### src/rtl/rst_sequencer.sv
// Reset sequencer: holds all downstream domains in reset, then releases them one
// at a time; merges soft-reset/watchdog requests and keeps a sticky reset cause.
module rst_sequencer #(
  parameter int NUM_DOMAINS = 3,
  parameter int HOLD_CYCLES = 8,
  parameter int STAGE_DELAY = 16,
  parameter int CNT_WIDTH   = 8
) (
  input  logic                   clk_i,
  input  logic                   rst_n_i,
  input  logic                   sysresetreq_i,
  input  logic                   wdog_reset_i,
  input  logic                   cause_clr_i,
  output logic [NUM_DOMAINS-1:0] domain_reset_n_o,
  output logic                   reset_done_o,
  output logic [2:0]             reset_cause_o
);

  // state      | meaning
  // ST_HOLD    | all domains in reset, counting the minimum hold time
  // ST_RELEASE | releasing domains idx..NUM_DOMAINS-1, one per STAGE_DELAY
  // ST_RUN     | every domain released; reset_done follows one cycle later

  localparam int                   IDX_W      = (NUM_DOMAINS > 1) ? $clog2(NUM_DOMAINS) : 1;
  localparam logic [CNT_WIDTH-1:0] HOLD_LAST  = CNT_WIDTH'(HOLD_CYCLES - 1);
  localparam logic [CNT_WIDTH-1:0] STAGE_LAST = CNT_WIDTH'(STAGE_DELAY - 1);
  localparam logic [IDX_W-1:0]     IDX_LAST   = IDX_W'(NUM_DOMAINS - 1);

  typedef enum logic [1:0] {
    ST_HOLD    = 2'd0,
    ST_RELEASE = 2'd1,
    ST_RUN     = 2'd2
  } state_e;

  state_e                 state_q, state_d;
  logic [CNT_WIDTH-1:0]   cnt_q, cnt_d;
  logic [IDX_W-1:0]       idx_q, idx_d;
  logic [NUM_DOMAINS-1:0] dom_q, dom_d;
  logic                   done_q, done_d;
  logic [2:0]             cause_q, cause_d;
  logic                   req;

  assign req = sysresetreq_i | wdog_reset_i;

  always_ff @(posedge clk_i or negedge rst_n_i) begin
    if (!rst_n_i) begin
      state_q <= ST_HOLD;
      cnt_q   <= '0;
      idx_q   <= '0;
      dom_q   <= '0;
      done_q  <= 1'b0;
      cause_q <= 3'b001;
    end else begin
      state_q <= state_d;
      cnt_q   <= cnt_d;
      idx_q   <= idx_d;
      dom_q   <= dom_d;
      done_q  <= done_d;
      cause_q <= cause_d;
    end
  end

  always_comb begin
    state_d = state_q;
    cnt_d   = cnt_q;
    idx_d   = idx_q;
    dom_d   = dom_q;
    done_d  = done_q;
    // A request on the same edge as a clear keeps its own bit set.
    cause_d = (cause_clr_i ? 3'b000 : cause_q) | {wdog_reset_i, sysresetreq_i, 1'b0};

    if (req) begin
      state_d = ST_HOLD;
      cnt_d   = '0;
      idx_d   = '0;
      dom_d   = '0;
      done_d  = 1'b0;
    end else begin
      unique case (state_q)
        ST_HOLD: begin
          done_d = 1'b0;
          if (cnt_q == HOLD_LAST) begin
            dom_d[0] = 1'b1;
            cnt_d    = '0;
            idx_d    = IDX_W'(1);
            state_d  = (NUM_DOMAINS == 1) ? ST_RUN : ST_RELEASE;
          end else begin
            cnt_d = cnt_q + CNT_WIDTH'(1);
          end
        end
        ST_RELEASE: begin
          if (cnt_q == STAGE_LAST) begin
            for (int i = 0; i < NUM_DOMAINS; i++) begin
              if (idx_q == IDX_W'(i)) dom_d[i] = 1'b1;
            end
            cnt_d = '0;
            idx_d = idx_q + IDX_W'(1);
            if (idx_q == IDX_LAST) state_d = ST_RUN;
          end else begin
            cnt_d = cnt_q + CNT_WIDTH'(1);
          end
        end
        ST_RUN: begin
          done_d = 1'b1;
        end
        default: begin
          state_d = ST_HOLD;
        end
      endcase
    end
  end

  assign domain_reset_n_o = dom_q;
  assign reset_done_o     = done_q;
  assign reset_cause_o    = cause_q;

endmodule

### config.mk
export PLATFORM = asap7
export DESIGN_NAME = rst_sequencer
export DESIGN_NICKNAME = d
export VERILOG_FILES = /design/src/rtl/rst_sequencer.sv
export SDC_FILE = /design/constraint.sdc
export NUM_CORES = 1
export LEC_CHECK = 0
export BUFFER_PORTS_ARGS = -buffer_cell BUFx4_ASAP7_75t_R
export CORE_ASPECT_RATIO = 0.7
export CORE_UTILIZATION = 56
export CORNER = TC
export DETAILED_ROUTE_END_ITERATION = 12
export PLACE_DENSITY = 0.89
export RECOVER_POWER = 25
export SLEW_MARGIN = 25
export SYNTH_ARGS = -nofsm -noshare
export SYNTH_HDL_FRONTEND = slang
export SYNTH_SLANG_ARGS = --single-unit
### constraint.sdc
# times in ps, capacitances in fF
create_clock -name clk_i -period 320 [get_ports clk_i]
set_input_delay 32 -clock clk_i [delete_from_list [all_inputs] [get_ports clk_i]]
set_output_delay 32 -clock clk_i [all_outputs]
set_load 1 [all_outputs]
==> metrics, run 1 <==
CTS buffer count 3; TritonCTS clock tree done; first-pass GRT wire length 429 um; area share of the largest cell type after synthesis 0.476; Worst setup EP type flop; max_cap viols 0; ant diodes 0; WP data required 350 ps; CP max-delay cell DFFASRHQNx1; Startpoint Class flop; total grt overflow 0; M4 Wirelength 33 um; type of the worst setup path flop to flop; R2R Setup Slk 52 ps; Die Height ~6.3 um; top cell type by total area after synthesis DFFASRHQNx1; pre-CTS WS 59.5 ps; total negative slack 0 ps; Net Sw Frac 0.326; CTS-repair resized insts 0; nets@finish approximately 140; combinational share of power 0.114; row count 15; most common cell in the netlist DFFASRHQNx1; DR pass1 iterations 2; CP delay by family, top simple AND/OR/NAND/NOR gates; pin count of the biggest net entering global routing 20; H-tree Lvls 1; HP Class input pin to flop; Routed WL per cell 1.57 um; Ports 12; Final Cycle Share 0.839; post-route ant nets 0; post-synthesis sequential area ratio 0.476; Max rail drop VDD 1.67 mV; clk sink count 19; switching power 0.0279 mW; final core occ 0.726; final setup fails 0; final worst slack 51.6 ps; drt drc 0; Worst slew margin 0.667; synthesized area per cell 0.144 um2; CP peak stage delay 87 ps; Int Pwr around 0.058 mW; dpl hpwl about 190 um; Starting Density 0.606; clock share of power 0.395; ys async rst share 1.00; Yosys warning count 1; Clk Latency, worst-skew pair 46 ps; wl on M2 84 um; Power per Cell Area 4720 nW/um2; unique cell type count in the Yosys netlist 26; cell area after synthesis 15.1 um2; GR Util All Layers 0.0659; WL M3 about 130 um; status finished clean; RSZ-0062 raised after global routing false; Worst Path Arrival 299 ps; flops & latches, synth 19; Lkg Pwr 13.6 nW; CP cell instances OR4x1 -> OR5x1 -> XOR2x2 -> AND2x4; final hold vios 0; Via density 6.36; Tmin final 268 ps; placer congestion estimate roughly 0.48; Clock Tree Buf Depth 2; number of global-route vias before repair 1003; CTS Root Cell BUFx2; most frequent cells after synthesis 19 x DFFASRHQNx1, 13 x INVx1; main flop type after synthesis DFFASRHQNx1; area of the core 24.9 um2; worst-margin pin slew 106 ps; Via Count roughly 1.1k; top cells by area, synth DFFASRHQNx1 48%, OA21x2 4.1%, AOI21x1 3.9%; port bufs 11; Area growth syn-to-layout 19.8%; Reg clk slew, reported paths 32 ps; die area 52.1 um2; Die W 8.21 um; final WL 264 um; share of cells above drive strength 1 0.304; Mapped Cells 105; max-slew violations 0; fmax approximately 3.7 GHz; final setup skew 3.90 ps; Flop pwr share 0.491; Max FO, Critical Path 6; Detailed Route Iter0 Violations 18; Bufs and invs on worst path 0
## worst register-to-register path: stages (launching register included)
cell	delay, ps
DFFASRHQNx1	87
OR4x1	54
OR5x1	56
XOR2x2	38
AND2x4	18
## power by group through the flow
stage	clock network (mW)	registers [mW]	logic, mW
3_5_place_dp	0	0.0435	0.00899
3_3_place_gp	0	0.0434	0.00889
4_1_cts	0.0343	0.0420	0.00942
6_report	0.0338	0.0420	0.00972
5_1_grt	0.0362	0.0420	0.0102
2_1_floorplan	0	0.0434	0.00493
## cell type report
cell class                 count  area [um2]
tap                           30       0.875
sequential                    19        7.20
fill                         120        6.82
tie                           19       0.831
multi-input combinational     66        6.79
inverter                      14       0.627
clock buffer                   4       0.292
timing repair buffer          16        1.49
## final timing paths
kind	start	endpoint	depth (start not counted)
hold / removal	sysresetreq_i	reset_cause_o[1]	2
max in group asynchronous	rst_n_i	reset_cause_o[0]	3
hold reg to reg	domain_reset_n_o[1]	domain_reset_n_o[1]	1
setup / recovery	cnt_q[0]	cnt_q[7]	4
min in group asynchronous	rst_n_i	reset_cause_o[2]	3
setup reg to reg	cnt_q[0]	cnt_q[7]	4
## metal layers
layer | up-vias | GRT usage | part of all wire
M7 | - | 0 | 0
M6 | 0 | 0 | 0
M4 | 19 | 0.0296 | 0.13
M3 | 88 | 0.130 | 0.51
M5 | 0 | 0.0282 | 0.042
M2 | 565 | 0.138 | 0.32
M1 | 397 | - | -
## timing repair
action / CTS / global route
hold buffers: 2 / 1
setup endpoints to repair: 0 / 0
endpoints found under the hold margin: 20 / 6
setup buffers: 0 / 0
## stage by stage
stage                     hold slack, ps  instances  power [mW]  instance area, um2
after floorplan                     5.33        123      0.0483                15.9
after global placement              41.6        161      0.0523                17.6
after detailed placement            41.8        161      0.0524                17.6
after CTS                          0.817        167      0.0857                18.1
after global routing                6.36        168      0.0885                18.1
final                               8.90        168      0.0855                18.1
## cells by family (layout without fill, tap and decap cells)
logic type,Yosys count,count (layout),share of synthesized area
and+or+nand+nor,41,41,0.260
xor gates and xnor gates,4,4,0.0424
DFF,19,19,0.476
AOI/OAI and AO/OA,21,21,0.147
buffers and inverters,19,34,0.0714
other,1,19,0.00289
## sequential cells by signal, summed over array words and instances, names as in the netlist
name	count
reset_done_o	1
idx_q	2
cnt_q	8
reset_cause_o	3
state_q	2
domain_reset_n_o	3
## cells in the final DEF (no fill, tap or decap), types with 3 or more instances in the layout
cell type / n
DFFASRHQNx1: 19
TIEHIx1: 19
INVx1: 13
BUFx4: 10
BUFx2: 8
AND3x1: 6
NAND2x1: 6
AND2x2: 6
OA21x2: 6
AO21x1: 5
NOR2x1: 5
AOI21x1: 5
OR4x1: 4
AND4x1: 4
XOR2x2: 3
OR2x2: 3
OR3x1: 3
Note: power is estimated with default switching activity, not from simulation.
==> run 2: changes to the inputs <==
Settings changed: ABC_AREA set to 1, PLACE_DENSITY 0.89 to 0.88.
Clock period 320 ps to 270 ps, I/O delays scaled along.
==> metrics, run 2 <==
Worst setup EP type flop; RR Startpoint state_q[1]; clk sink count 19 (unchanged); CP peak stage delay 89 ps (+2 ps); GR Util All Layers 0.0686 (+0.00272); H-tree Lvls 1 (unchanged); synthesized area per cell 0.139 um2 (-3.7%); Clk Latency, worst-skew pair 46 ps (about the same); Starting Density 0.599 (-0.00751); clock share of power 0.304 (-0.091); Ports 12 (unchanged); worst hold stages 2 (unchanged); top cell type by total area after synthesis DFFASRHQNx1; max reg flops 8 (unchanged); most frequent cells after synthesis 23 x NAND2x1, 21 x INVx1, 19 x DFFASRHQNx1, 9 x NOR2x1, 9 x OAI21x1; ys async rst share 1.00 (unchanged); commonest non-fill, non-tap cells in the layout 23 x NAND2x1, 21 x INVx1, 19 x DFFASRHQNx1, 19 x TIEHIx1, 11 x BUFx4; Worst slew margin 0.746 (+0.0783); CP max-delay cell DFFASRHQNx1; Int Pwr 0.0818 mW (+42%); RSZ-0062 raised after global routing false; crit path launch state_q[1]; main flop type after synthesis DFFASRHQNx1; post-CTS setup buffer count 0 (unchanged); combinational share of power 0.267 (+0.153); final core occ 0.707 (-0.0190); Via Count 1241 (+16%); Worst Path Arrival 276 ps (-23 ps); cell area after synthesis 18.9 um2 (+25%); area of the core 31.5 um2 (+26%); most common cell in the netlist NAND2x1; DR pass1 iterations 2 (unchanged); share of cells above drive strength 1 0.274 (-0.0301); total negative slack 0 ps (unchanged); max_cap viols 0 (unchanged); Flop pwr share 0.429 (-0.062); final setup fails 0 (unchanged); total grt overflow 0 (unchanged); Critical Path Sink state_q[0]; Die W 8.93 um (+8.8%); area share of the largest cell type after synthesis 0.382 (-0.0943); CTS buffer count 3 (unchanged); Crit path depth 7 (+3); worst hold start wdog_reset_i; most common cell after layout, fill and taps aside NAND2x1; top cells by area, synth DFFASRHQNx1 38%, NAND2x1 11%, OAI21x1 5.6%; Yosys warning count 1 (unchanged); pin count of the biggest net entering global routing 19 (-5.0%); CTS-repair resized insts 0 (unchanged); Bufs and invs on worst path 1 (+1); TritonCTS clock tree done; row count 17 (+2); Startpoint Class flop; CTS Root Cell BUFx2; HP Class input pin to flop; Routed WL per cell 1.50 um (-4.4%); fmax 4.04 GHz (+8.5%); CP cell instances BUFx3 -> NAND2x1 -> NOR2x2 -> OAI21x1 -> NAND2x2 -> OAI21x1 -> NAND2x2; R2R Setup Slk 23 ps (-29 ps); status finished clean; ant diodes 0 (unchanged); R2R cell count 7 (+3); final hold vios 0 (unchanged); port bufs 11 (unchanged); Final Cycle Share 0.917 (+0.0777); number of global-route vias before repair 1200 (+20%); type of the worst setup path flop to flop; flops & latches, synth 19 (unchanged); Max FO, Critical Path 5 (-1); CP delay by family, top flip-flops; final WL 314 um (+19%); placer congestion estimate 0.481 (-0.19%); Net Sw Frac 0.386 (+0.0600); Via density 5.94 (-6.7%); first-pass GRT wire length 543 um (+27%); hold buffers post-CTS 5 (+3); worst-margin pin slew 81.4 ps (-25.1 ps); Detailed Route Iter0 Violations 16 (-2); Tmin final 247 ps (-21.0 ps); Die Height 6.85 um (+8.0%); max-slew violations 0 (unchanged); drt drc 0 (unchanged); Biggest register cnt_q; switching power 0.0515 mW (+85%); WP data required 298 ps (-52 ps); nets@finish 181 (+26%); Reg clk slew, reported paths 34 ps (+2 ps); dpl hpwl 251 um (+32%); Mapped Cells 136 (+30%); Power per Cell Area 5990 nW/um2 (+27%); Lkg Pwr 15.7 nW (+16%); final setup skew 4.76 ps (+0.856 ps); post-synthesis sequential area ratio 0.382 (-0.0943); Clock Tree Buf Depth 2 (unchanged); post-route ant nets 0 (unchanged); Area growth syn-to-layout 18.1%; Max rail drop VDD 2.68 mV (+60%); unique cell type count in the Yosys netlist 24 (-7.7%); Worst R2R End state_q[0]; die area 61.2 um2 (+18%)
-- run 2: cell types whose count changed after synthesis, moves of 4 or more --
cell / delta
OA21x2: -4
NOR2x1: +4
NAND2x1: +17
OAI21x1: +7
AND4x1: -4
NAND3x1: +6
INVx1: +8
NAND2x2: +6
NOR2x2: +7
-- run 2: worst min-delay path by stage --
stage	endpoint	slack, ps
finish	reset_cause_o[2]	5
global route	reset_cause_o[2]	3
CTS	reset_cause_o[2]	4
detailed placement	domain_reset_n_o[1]	37
global placement	domain_reset_n_o[2]	37
floorplan	reset_cause_o[0]	0.3
-- run 2: area by class of cell --
class                      count  area [um2]
clock buffer                   4       0.292
fill                         166        9.21
inverter                      24        1.21
multi-input combinational     90        9.99
sequential                    19        7.20
tap                           34       0.991
tie                           19       0.831
timing repair buffer          19        1.75
-- run 2: worst reg2reg max path, stage by stage, from the launching register on --
cell and delay [ps]:
DFFASRHQNx1 89, BUFx3 36, NAND2x1 18, NOR2x2 19, OAI21x1 18, NAND2x2 20, OAI21x1 16, NAND2x2 15
-- run 2: power groups by stage --
stage / logic (mW) / clock network [mW] / registers [mW]
2_1_floorplan: 0.0293 / 0 / 0.0577
3_3_place_gp: 0.0337 / 0 / 0.0589
3_5_place_dp: 0.0342 / 0 / 0.0590
4_1_cts: 0.0355 / 0.0413 / 0.0572
5_1_grt: 0.0374 / 0.0428 / 0.0573
6_report: 0.0357 / 0.0405 / 0.0572
-- run 2: cells by family after synthesis --
logic type,share of synthesized area
AO/OA/AOI/OAI,0.148
other,0.00232
buffers and inverters,0.0858
flip-flops,0.382
AND/OR/NAND/NOR,0.382
-- run 2: routing by layer --
metal | track usage | part of all wire | up-vias | wire, um
M1 | - | - | 481 | -
M4 | 0.0218 | 0.11 | 11 | 35
M3 | 0.142 | 0.51 | 72 | 160
M7 | 0 | 0 | - | 0
M5 | 0.00970 | 0.022 | 0 | 7
M2 | 0.160 | 0.35 | 677 | 111
M6 | 0 | 0 | 0 | 0
-- run 2: stage by stage --
stage / cells / power [mW] / hold WS [ps] / cell area, um2 / worst slack, ps
floorplan: 154 / 0.0869 / 0.332 / 19.6 / 43.2
global placement: 200 / 0.0925 / 36.9 / 21.6 / 30.9
detailed placement: 200 / 0.0932 / 37.1 / 21.6 / 26.4
CTS: 209 / 0.134 / 4.20 / 22.3 / 23.0
global route: 209 / 0.137 / 2.90 / 22.3 / 15.6
finish: 209 / 0.133 / 5.28 / 22.3 / 22.5
